**src/rtl/fifo_wr_arbiter_if.sv**
```systemverilog
// Producer-side write bus shared by NUM_REQ requesters and the FIFO write port.
// The slave modport belongs to the arbiter; the master modport belongs to producers and the FIFO model.
interface fifo_wr_arbiter_if #(
  parameter int data_width = 8,
  parameter int NUM_REQ    = 4
);
  logic [NUM_REQ-1:0]            req;
  logic [NUM_REQ*data_width-1:0] req_data;
  logic                          full;
  logic [NUM_REQ-1:0]            ack;
  logic [NUM_REQ-1:0]            grant;
  logic                          w_en;
  logic [data_width-1:0]         data_in;

  modport master (
    output req, req_data, full,
    input  ack, grant, w_en, data_in
  );

  modport slave (
    input  req, req_data, full,
    output ack, grant, w_en, data_in
  );
endinterface

```
**src/rtl/fifo_wr_arbiter.sv**
```systemverilog
// Round-robin, burst-bounded arbiter for the async-FIFO write port (FIFO_WR_ARB_STALL_CNT_EN adds stall_cnt).
// Latency: grant one cycle after req in IDLE; owner handover is bubble-free; w_en/ack/data_in are combinational.
// Backpressure: full stalls the owner in place (no ack, beat count and ownership hold, no timeout).
module fifo_wr_arbiter #(
  parameter int data_width = 8,
  parameter int NUM_REQ    = 4,
  parameter int MAX_BURST  = 4
) (
  input  logic             w_clk,
  input  logic             wrst_n,
  fifo_wr_arbiter_if.slave wr
`ifdef FIFO_WR_ARB_STALL_CNT_EN
  ,
  output logic [15:0]      stall_cnt
`endif
);

  localparam int IDX_W = $clog2(NUM_REQ);
  localparam int CNT_W = $clog2(MAX_BURST) + 1;

  typedef enum logic {IDLE, GRANT} state_t;

  state_t                state, state_nxt;
  logic [IDX_W-1:0]      owner, owner_nxt;
  logic [IDX_W-1:0]      last_owner, last_owner_nxt;
  logic [CNT_W-1:0]      beat_cnt, beat_cnt_nxt;

  logic [NUM_REQ-1:0]    own_oh;
  logic                  own_req;
  logic                  accept;
  logic                  last_beat;
  logic                  release_own;
  logic [NUM_REQ-1:0]    arb_mask;
  logic [IDX_W-1:0]      arb_base;
  logic [IDX_W-1:0]      arb_idx;
  logic                  arb_found;
  logic [data_width-1:0] own_dat;

  // First set bit of mask strictly after base, wrapping; MSB of the result flags a hit.
  function automatic logic [IDX_W:0] rr_pick(input logic [NUM_REQ-1:0] mask,
                                             input logic [IDX_W-1:0]   base);
    logic [IDX_W:0] res;
    int             idx;
    res = '0;
    for (int k = NUM_REQ; k >= 1; k--) begin
      idx = int'(base) + k;
      if (idx >= NUM_REQ) idx = idx - NUM_REQ;
      if (mask[IDX_W'(idx)]) res = {1'b1, IDX_W'(idx)};
    end
    return res;
  endfunction

  assign own_oh      = NUM_REQ'(1) << owner;
  assign own_req     = |(wr.req & own_oh);
  assign accept      = (state == GRANT) && own_req && !wr.full;
  assign last_beat   = accept && (beat_cnt == CNT_W'(MAX_BURST - 1));
  assign release_own = (state == GRANT) && (last_beat || !own_req);

  // On handover the outgoing owner is masked so it cannot win its own release.
  assign arb_mask = (state == GRANT) ? (wr.req & ~own_oh) : wr.req;
  assign arb_base = (state == GRANT) ? owner : last_owner;
  assign {arb_found, arb_idx} = rr_pick(arb_mask, arb_base);

  always_comb begin
    own_dat = '0;
    for (int i = 0; i < NUM_REQ; i++) begin
      if (own_oh[i]) own_dat = wr.req_data[i*data_width +: data_width];
    end
  end

  assign wr.grant   = (state == GRANT) ? own_oh : '0;
  assign wr.w_en    = accept;
  assign wr.ack     = accept ? own_oh : '0;
  assign wr.data_in = accept ? own_dat : '0;

  always_comb begin
    state_nxt      = state;
    owner_nxt      = owner;
    last_owner_nxt = last_owner;
    beat_cnt_nxt   = beat_cnt;
    case (state)
      IDLE: begin
        if (arb_found) begin
          state_nxt    = GRANT;
          owner_nxt    = arb_idx;
          beat_cnt_nxt = '0;
        end
      end
      GRANT: begin
        if (accept) beat_cnt_nxt = beat_cnt + CNT_W'(1);
        if (release_own) begin
          last_owner_nxt = owner;
          beat_cnt_nxt   = '0;
          if (arb_found) owner_nxt = arb_idx;
          else           state_nxt = IDLE;
        end
      end
      default: state_nxt = IDLE;
    endcase
  end

  always_ff @(posedge w_clk) begin
    if (!wrst_n) begin
      state      <= IDLE;
      owner      <= '0;
      last_owner <= IDX_W'(NUM_REQ - 1);
      beat_cnt   <= '0;
    end else begin
      state      <= state_nxt;
      owner      <= owner_nxt;
      last_owner <= last_owner_nxt;
      beat_cnt   <= beat_cnt_nxt;
    end
  end

`ifdef FIFO_WR_ARB_STALL_CNT_EN
  always_ff @(posedge w_clk) begin
    if (!wrst_n) begin
      stall_cnt <= '0;
    end else if ((state == GRANT) && own_req && wr.full && (stall_cnt != 16'hFFFF)) begin
      stall_cnt <= stall_cnt + 16'd1;
    end
  end
`endif

endmodule
```
**src/flat_wrapper.sv**
```systemverilog
// flat-port wrapper written by rule: the top's interface ports become plain ports
module fifo_wr_arbiter_flat 
#(
  parameter int data_width = 8,
  parameter int NUM_REQ    = 4,
  parameter int MAX_BURST  = 4
)
  (w_clk, wrst_n, wr_req, wr_req_data, wr_full, wr_ack, wr_grant, wr_w_en, wr_data_in);
  fifo_wr_arbiter_if #(.data_width(data_width), .NUM_REQ(NUM_REQ)) wr_i ();
  input  logic w_clk;
  input  logic wrst_n;
  input wire logic [$bits(wr_i.req)-1:0] wr_req;
  input wire logic [$bits(wr_i.req_data)-1:0] wr_req_data;
  input wire logic [$bits(wr_i.full)-1:0] wr_full;
  output wire logic [$bits(wr_i.ack)-1:0] wr_ack;
  output wire logic [$bits(wr_i.grant)-1:0] wr_grant;
  output wire logic [$bits(wr_i.w_en)-1:0] wr_w_en;
  output wire logic [$bits(wr_i.data_in)-1:0] wr_data_in;
  assign wr_i.req = wr_req;
  assign wr_i.req_data = wr_req_data;
  assign wr_i.full = wr_full;
  assign wr_ack = wr_i.ack;
  assign wr_grant = wr_i.grant;
  assign wr_w_en = wr_i.w_en;
  assign wr_data_in = wr_i.data_in;
  fifo_wr_arbiter #(.data_width(data_width), .NUM_REQ(NUM_REQ), .MAX_BURST(MAX_BURST)) u_core (.w_clk(w_clk), .wrst_n(wrst_n), .wr(wr_i));
endmodule
```
**config.mk**
```make
export PLATFORM = asap7
export DESIGN_NAME = fifo_wr_arbiter_flat
export DESIGN_NICKNAME = d
export VERILOG_FILES = /design/src/rtl/fifo_wr_arbiter_if.sv /design/src/rtl/fifo_wr_arbiter.sv /design/src/flat_wrapper.sv
export SDC_FILE = /design/constraint.sdc
export NUM_CORES = 1
export LEC_CHECK = 0
export BUFFER_PORTS_ARGS = -buffer_cell BUFx4_ASAP7_75t_R
export CAP_MARGIN = 5
export CORE_MARGIN = 1
export CORE_UTILIZATION = 53
export CORNER = TC
export CTS_CLUSTER_DIAMETER = 8
export CTS_CLUSTER_SIZE = 40
export DETAILED_ROUTE_END_ITERATION = 10
export HOLD_SLACK_MARGIN = 12.0
export PLACE_DENSITY = 0.87
export SYNTH_ARGS = -nofsm -noshare
export SYNTH_HDL_FRONTEND = slang
export SYNTH_SLANG_ARGS = --single-unit
```
**constraint.sdc**
```tcl
# times in ps, capacitances in fF
create_clock -name w_clk -period 480 [get_ports w_clk]
set_clock_uncertainty 10 [all_clocks]
set_input_delay 24 -clock w_clk [delete_from_list [all_inputs] [get_ports w_clk]]
set_output_delay 24 -clock w_clk [all_outputs]
set_load 0.5 [all_outputs]
```
==> results.yml, run 1 <==
run_status:
  status: "finished, final reports clean"
placed_design:
  dp_cells: 240
  gp_congestion: 0.505
  io_buffers: 55
  hpwl_um: 341
  place_area_um2: 22.1
layout:
  area_growth_pct: 39.5
  multi_input_area_um2: 12.2
  design_area_um2: 22.4
  seq_area_um2: 2.33
  fin_cells: 245
  fin_nets: 246
  drive_gt1_share_pct: 57.6
  n_antenna_cell: 0
  n_fill_cell: 170
setup_path:
  required_ps: 446
  reg2reg_depth: 6
  worstSetupPathType: "reg2out"
  critical_path.max_fanout: 18
  crit_path_start: "u_core.owner[0]"
  end_kind: "output pin"
  r2r-end: "u_core.owner[0]"
  arrival_ps: 377
  rrSetupSlack_ps: 116
  rr_startpoint: "u_core.owner[0]"
  cp-start-kind: "register"
cts:
  holdBufCountCts: 2
  insertion_delay_ps: 37
  post-cts-setup-buffers: 0
  cts_tree: "done"
  cts_sinks: 8
  clkTransAtPathRegs_ps: 15
  cts_max_level: 1
  cts_resized: 0
  numCtsBuffers: 3
  clockBufferDepth: 2
  cts_root_buffer: "BUFx2"
synthesis:
  synth_top_area_share_pct: 16.3
  synth_comb_area_leader: "compound AO/OA/AOI/OAI gates"
  synth_simple_gate_area_share_pct: 32.6
  ys.flop_type: "DFFHQNx1"
  synth_area_per_cell_um2: 0.104
  synthAdderAreaFrac_pct: 0
  yosysSeqAreaShare_pct: 14.5
  ys_ff_latch: 8
  yosysTopAreaCell: "AO21x1"
  synthCells: 154
  synth_xor_area_share_pct: 0
  synth_commonest_cells: "30 x AO21x1, 22 x AND2x2, 14 x OA211x2, 12 x INVx1, 11 x OR2x2"
  yosysUniqueCellTypes: 27
  synth_compound_area_share_pct: 43.2
  synth_top_cells_by_area: "AO21x1 16%, DFFHQNx1 15%, AND2x2 12%, OA211x2 10%, OR2x2 6.0%"
  yosys_warnings: 1
  syn_nets: 193
  synth_most_common_cell: "AO21x1"
  async_reset_ff_share_pct: 0
  syn-cell-area_um2: 16.1
timing:
  timing.fmax_mhz: 2430
  holdWs_ps: 20.2
  setup_tns_ps: 0
  drv_slew: 0
  slew_headroom_pct: 59.2
  fin_crit_sh_pct: 85.7
  hold_viol: 0
  fin_crit_ps: 411
  setup_violations: 0
  worstMarginPinSlew_ps: 130
  rsz0062_at_grt: "no"
global_routing:
  grt_max_degree: 25
  track_usage_pct: 9.06
  overflow: 0
  grt_pass1_wl_um: 682
  grt_pass1_vias: 1544
floorplanning:
  rows: 20
  core-area_um2: 29.5
  boundaryPins: 56
  die-area_um2: 56.4
  fp.dieH_um: 7.51
  die_w_um: 7.51
  initial_utilization_pct: 54.6
power_and_ir_drop:
  power_density_nw_per_um2: 9820
  p_sw_uw: 94.5
  total_power_uw: 220
  seqPwrFrac_pct: 19.8
  swShare_pct: 42.9
  p_leak_nw: 21.4
  peakVddDrop_v: 0.00747
  p_int_uw: 126
  clock_power_share_pct: 5.7
  combPwrFrac_pct: 74.4
drt:
  drt-vias-per-instance: 6.62
  wl_um: 417
  num_vias: 1621
  postRouteAntennaNets: 0
  routed_wire_length_per_instance_um: 1.70
  drt_iter0_drc: 81
  firstDrtPassIters: 2
  drc_errors: 0
min_path:
  holdPathStages: 3
  hp-class: "in2reg"
  min_to: "u_core.beat_cnt[1]"
  min_from: "wr_full"
flow_run:
  drv_cap: 0
## registers in the layout, summed over array words and instances (netlist names)
| name | count |
|---|---|
| u_core.beat_cnt | 3 |
| u_core.last_owner | 2 |
| u_core.owner | 2 |
| u_core.state | 1 |
## kinds of logic after synthesis
kind of cell | Yosys count
AOI/OAI and AO/OA | 64
buffers and inverters | 24
DFF | 8
and+or+nand+nor | 58
## worst max-delay path: stages, from the launching register on
cell and delay, ps:
DFFHQNx1 106, INVx5 36, OA211x2 50, AO21x2 34, NOR3x1 48, OA211x2 39, BUFx4 24
## per-stage QoR
stage	utilization (%)	setup slack (ps)
2_1_floorplan	-	180
3_3_place_gp	75.0	117
3_5_place_dp	75.0	113
4_1_cts	76.2	70.0
5_1_grt	76.2	53.8
6_report	76.2	68.7
## power groups by stage
| stage | registers [mW] | clock network [mW] | logic (mW) |
|---|---|---|---|
| finish | 0.0437 | 0.0126 | 0.164 |
| global route | 0.0448 | 0.0134 | 0.171 |
| CTS | 0.0438 | 0.0127 | 0.164 |
| detailed placement | 0.0445 | 0 | 0.163 |
| global placement | 0.0442 | 0 | 0.161 |
| floorplan | 0.0347 | 0 | 0.147 |
## layer usage
metal  part of all wire [%]  routed length [um]  global-route usage (%)  up-vias
M7                        0                   0                       0        -
M6                        0                   0                       0        0
M5                      5.3                  22                    2.96        0
M4                      8.6                  36                    1.52       42
M3                       50                 210                    18.9      123
M2                       35                 148                    20.2      809
M1                        -                   -                       -      647
## worst max-delay path by stage
stage               depth (start not counted)  slack (ps)         endpoint
global route                                6          54    wr_data_in[4]
floorplan                                   6         180  u_core.owner[0]
finish                                      6          69    wr_data_in[4]
global placement                            6         117    wr_data_in[6]
CTS                                         6          70    wr_data_in[4]
detailed placement                          6         113    wr_data_in[4]
## layout make-up
type	count	share of cell area (%)
Clock buffer	3	0.975
Tap cell	40	5.20
Inverter	14	3.05
Multi-Input combinational cell	122	54.3
Timing Repair Buffer	58	26.1
Sequential cell	8	10.4
## cells in the final DEF, fill, tap and decap left out, types with 4 or more instances in the layout
| cell type | Yosys | routed |
|---|---|---|
| DFFHQNx1 | 8 | 8 |
| AND2x2 | 22 | 22 |
| AND3x1 | 10 | 10 |
| OR3x1 | 4 | 4 |
| NOR2x1 | 4 | 4 |
| OAI21x1 | 5 | 5 |
| AO21x1 | 30 | 30 |
| OA211x2 | 14 | 14 |
| BUFx2 | 8 | 5 |
| INVx1 | 12 | 12 |
| BUFx4 | 0 | 55 |
| OR2x2 | 11 | 11 |
(Power assumes the default switching activity.)
==> inputs of run 2 (changes only) <==
CORE_ASPECT_RATIO = 0.7   (was unset)
==> run 2 against run 1 <==
  * Sequential share of layout area up 0.11 points
  * Count of clock-buffer cells in the layout unchanged
  * Total power up 0.31%
  * Setup slack worse by 7.8 ps
  * Critical path depth unchanged
  * Via count up 2.8%
  * Hold slack worse by 1.3 ps
  * Maximum frequency down 1.9%
  * Critical path type unchanged
  * Critical endpoint is now wr_data_in[1]
  * Highest routed layer unchanged
==> results.yml, run 2 (synthesized netlist as in run 1, its figures left out) <==
min_path:
  holdPathStages: 3
  hp-class: "in2reg"
  min_from: "wr_full"
floorplanning:
  initial_utilization_pct: 57.0
  fp.dieH_um: 6.61
  boundaryPins: 56
  rows: 16
  core-area_um2: 28.2
  die-area_um2: 56.7
  die_w_um: 8.58
global_routing:
  grt_max_degree: 21
  grt_pass1_wl_um: 687
  track_usage_pct: 9.36
  overflow: 0
  grt_pass1_vias: 1500
setup_path:
  crit_path_start: "u_core.owner[0]"
  cp_cell_sequence: "INVx5, OA211x2, AO21x2, NOR3x1, OA211x2, BUFx4"
  reg2reg_depth: 6
  crit_path_top_delay_cell: "DFFHQNx1"
  end_kind: "output pin"
  rr_startpoint: "u_core.owner[0]"
  arrival_ps: 385
  cpLargestDelayFamily: "compound AO/OA/AOI/OAI gates"
  required_ps: 446
  crit_top_cell: "OA211x2"
  critical_path.max_fanout: 18
  slowest_delay_ps: 109
  worstSetupPathType: "reg2out"
  path_buf_inv: 2
  cp_num_cells: 6
  cp-start-kind: "register"
timing:
  hold_viol: 0
  fin_crit_sh_pct: 87.3
  rsz0062_at_grt: "no"
  drv_slew: 0
  worstMarginPinSlew_ps: 136
  timing.fmax_mhz: 2390
  fin_crit_ps: 419
  slew_headroom_pct: 57.5
  setup_tns_ps: 0
  setup_violations: 0
drt:
  route.m3.wl_um: 174
  num_vias: 1667
  postRouteAntennaNets: 0
  drc_errors: 0
  firstDrtPassIters: 3
  drt_iter0_drc: 62
  routed_wire_length_per_instance_um: 1.78
  top_layer: "M5"
  wirelength_m2_um: 165
  m4WireLength_um: 52
  drt-vias-per-instance: 7.03
  wl_um: 422
layout:
  area_growth_pct: 38.1
  n_antenna_cell: 0
  largest_register_ffs: 3
  drive_gt1_share_pct: 57.6
  top_regs: "u_core.beat_cnt (3), u_core.last_owner (2), u_core.owner (2)"
  largest_register: "u_core.beat_cnt"
  final_cell_mix: "55 x BUFx4, 30 x AO21x1, 22 x AND2x2"
  final_common_cell: "BUFx4"
  fin_nets: 246
cts:
  cts_root_buffer: "BUFx2"
  cts_sinks: 8
  cts_tree: "done"
  clockBufferDepth: 2
  cts_resized: 0
  insertion_delay_ps: 38
  clkTransAtPathRegs_ps: 16
  numCtsBuffers: 3
  cts_max_level: 1
flow_run:
  drv_cap: 0
placed_design:
  io_buffers: 55
  gp_congestion: 0.526
  hpwl_um: 341
power_and_ir_drop:
  power_density_nw_per_um2: 9950
  peakVddDrop_v: 0.00237
  p_leak_nw: 21.4
  total_power_uw: 221
run_status:
  status: "finished, final reports clean"
run 2: cell counts in the layout (fill, tap and decap cells not counted):
Identical to the previous run, type by type.
run 2: where the power goes:
| group | internal, mW | switching [mW] |
|---|---|---|
| logic | 0.0905 | 0.0710 |
| clock network | 0.00639 | 0.00662 |
| registers | 0.0291 | 0.0173 |
| total | 0.126 | 0.0950 |
run 2: metal layers:
metal | track usage (%) | vias to the layer above
M1 | - | 647
M2 | 22.4 | 824
M3 | 16.8 | 155
M4 | 2.12 | 41
M5 | 4.41 | 0
M6 | 0 | 0
M7 | 0 | -
run 2: cell type report:
cell class,count,area [um^2]
fill,155,6.02
inverter,14,0.685
tap,32,0.933
sequential,8,2.33
clock buffer,3,0.219
timing repair buffer,58,5.85
multi-input combinational,122,12.2
run 2: per-stage QoR:
| step | worst slack [ps] | hold WS, ps | util (%) | std cells | cell area, um^2 |
|---|---|---|---|---|---|
| 6_report | 60.9 | 18.9 | 78.7 | 237 | 22.2 |
| 5_1_grt | 45.9 | 18.7 | 78.7 | 237 | 22.2 |
| 4_1_cts | 60.4 | 19.2 | 78.7 | 237 | 22.2 |
| 3_5_place_dp | 105 | 37.4 | 77.4 | 232 | 21.8 |
| 3_3_place_gp | 103 | 37.2 | 77.4 | 232 | 21.8 |
| 2_1_floorplan | 180 | 10.1 | - | 154 | 16.1 |
run 2: repair_timing:
item,in CTS,in global routing
setup buffers,0,0
endpoints found under the hold margin,3,0
hold buffers,2,0
run 2: worst paths after layout:
path,to,slack [ps]
min reg2reg,u_core.beat_cnt[2],44
max reg2reg,u_core.owner[0],110
max,wr_data_in[1],61
min,u_core.beat_cnt[1],19
run 2: worst register-to-register path: cells and delay by family, from the launching register on:
| kind | cells | stage delay (ps) |
|---|---|---|
| buf+inv | 1 | 39 |
| flops | 1 | 109 |
| simple gates | 1 | 50 |
| compound gates | 4 | 150 |
==> inputs of run 3 (changes only) <==
PLACE_DENSITY = 0.95   (was 0.87)
==> run 3 against run 2 <==
  * Combinational power is essentially flat
  * Maximum frequency hardly changed
  * Final cell count is the same
  * Register-to-register slack hardly changed
  * Count of clock-buffer cells in the layout unchanged
  * Sequential power grew 1%
  * Critical endpoint unchanged
  * Largest cell class unchanged
  * Largest power group unchanged
==> results.yml, run 3 (synthesized netlist as in run 1, its figures left out) <==
placed_design:
  dp_cells: 232
  hpwl_um: 346
  io_buffers: 55
  gp_congestion: 0.527
  dp_worst_setup_slack_ps: 111
  place_area_um2: 21.8
global_routing:
  overflow: 0
  grt_max_degree: 21
  grt_pass1_vias: 1598
  track_usage_pct: 9.71
  grt_pass1_wl_um: 705
cts:
  cts_sinks: 8
  cts_resized: 0
  numCtsBuffers: 3
  cts_tree: "done"
  cts_max_level: 1
  insertion_delay_ps: 39
  cts_root_buffer: "BUFx2"
  clockBufferDepth: 2
  clkTransAtPathRegs_ps: 17
layout:
  largest_register_ffs: 3
  largest_register: "u_core.beat_cnt"
  n_fill_cell: 153
  fin_cells: 237
  final_cell_mix: "55 x BUFx4, 30 x AO21x1, 22 x AND2x2"
  n_antenna_cell: 0
  final_common_cell: "BUFx4"
  top_regs: "u_core.beat_cnt (3), u_core.last_owner (2), u_core.owner (2)"
  drive_gt1_share_pct: 57.6
  design_area_um2: 22.2
  fin_nets: 246
  area_growth_pct: 38.1
floorplanning:
  boundaryPins: 56
  die-area_um2: 56.7
  initial_utilization_pct: 57.0
  die_w_um: 8.58
  rows: 16
  core-area_um2: 28.2
  fp.dieH_um: 6.61
drt:
  postRouteAntennaNets: 0
  routed_wire_length_per_instance_um: 1.78
  num_vias: 1595
  drc_errors: 0
  drt-vias-per-instance: 6.73
  drt_iter0_drc: 28
  wl_um: 421
  firstDrtPassIters: 2
timing:
  setup_tns_ps: 0
  worstMarginPinSlew_ps: 135
  holdWs_ps: 19.8
  fin_crit_sh_pct: 87.3
  drv_slew: 0
  setup_violations: 0
  rsz0062_at_grt: "no"
  slew_headroom_pct: 57.8
  fin_ws_ps: 61.0
  hold_viol: 0
  fin_crit_ps: 419
  timing.fmax_mhz: 2390
setup_path:
  critical_path.max_fanout: 18
  crit_path_top_delay_cell: "DFFHQNx1"
  required_ps: 446
  cp_cell_sequence: "INVx5, OA211x2, AO21x2, NOR3x1, OA211x2, BUFx4"
  worstSetupPathType: "reg2out"
  end_kind: "output pin"
  crit_top_cell: "OA211x2"
  slowest_delay_ps: 108
  arrival_ps: 385
  cp-start-kind: "register"
flow_run:
  drv_cap: 0
power_and_ir_drop:
  peakVddDrop_v: 0.00255
  power_density_nw_per_um2: 10000
  p_leak_nw: 21.4
min_path:
  hp-class: "in2reg"
run_status:
  status: "finished, final reports clean"
## run 3: power by group
group / leakage [nW] / total [mW] / internal, mW / switching, mW
logic: 19.4 / 0.162 / 0.0905 / 0.0713
registers: 1.78 / 0.0469 / 0.0291 / 0.0178
clock network: 0.205 / 0.0133 / 0.00639 / 0.00688
total: 21.4 / 0.222 / 0.126 / 0.0960
## run 3: path summary, 6_finish.rpt
kind	depth (start not counted)	startpoint	end	slack, ps
max	6	u_core.owner[0]	wr_data_in[1]	61
min reg2reg	1	u_core.beat_cnt[2]	u_core.beat_cnt[2]	46
max reg2reg	6	u_core.owner[0]	u_core.beat_cnt[1]	110
min	3	wr_full	u_core.beat_cnt[1]	20
## run 3: area by class of cell
type	instances	area [um^2]	area share (%)
Timing Repair Buffer	58	5.85	26.3
Multi-Input combinational cell	122	12.2	54.9
Tap cell	32	0.933	4.20
Clock buffer	3	0.219	0.985
Inverter	14	0.685	3.09
Sequential cell	8	2.33	10.5
## run 3: layer usage
| metal | wire length, um | global-route usage (%) | share of wire (%) | vias up |
|---|---|---|---|---|
| M1 | - | - | - | 647 |
| M2 | 148 | 18.6 | 35 | 795 |
| M3 | 193 | 19.4 | 46 | 108 |
| M4 | 45 | 4.38 | 11 | 45 |
| M5 | 34 | 5.29 | 8.1 | 0 |
| M6 | 0 | 0 | 0 | 0 |
| M7 | 0 | 0 | 0 | - |
## run 3: through the flow
step	power, mW	utilization, %
after floorplan	0.181	-
after global placement	0.205	77.4
after detailed placement	0.207	77.4
after CTS	0.221	78.7
after global routing	0.231	78.7
final	0.222	78.7
## run 3: repair_timing
item / in CTS / in global routing
hold buffers: 2 / 0
setup buffers: 0 / 0
hold endpoints to repair: 3 / 0
## run 3: worst max-delay path, delay by kind of cell, from the launching register on
kind	cells	cell delay, ps
buf+inv	2	60
simple gates	1	49
flops	1	108
compound gates	3	123
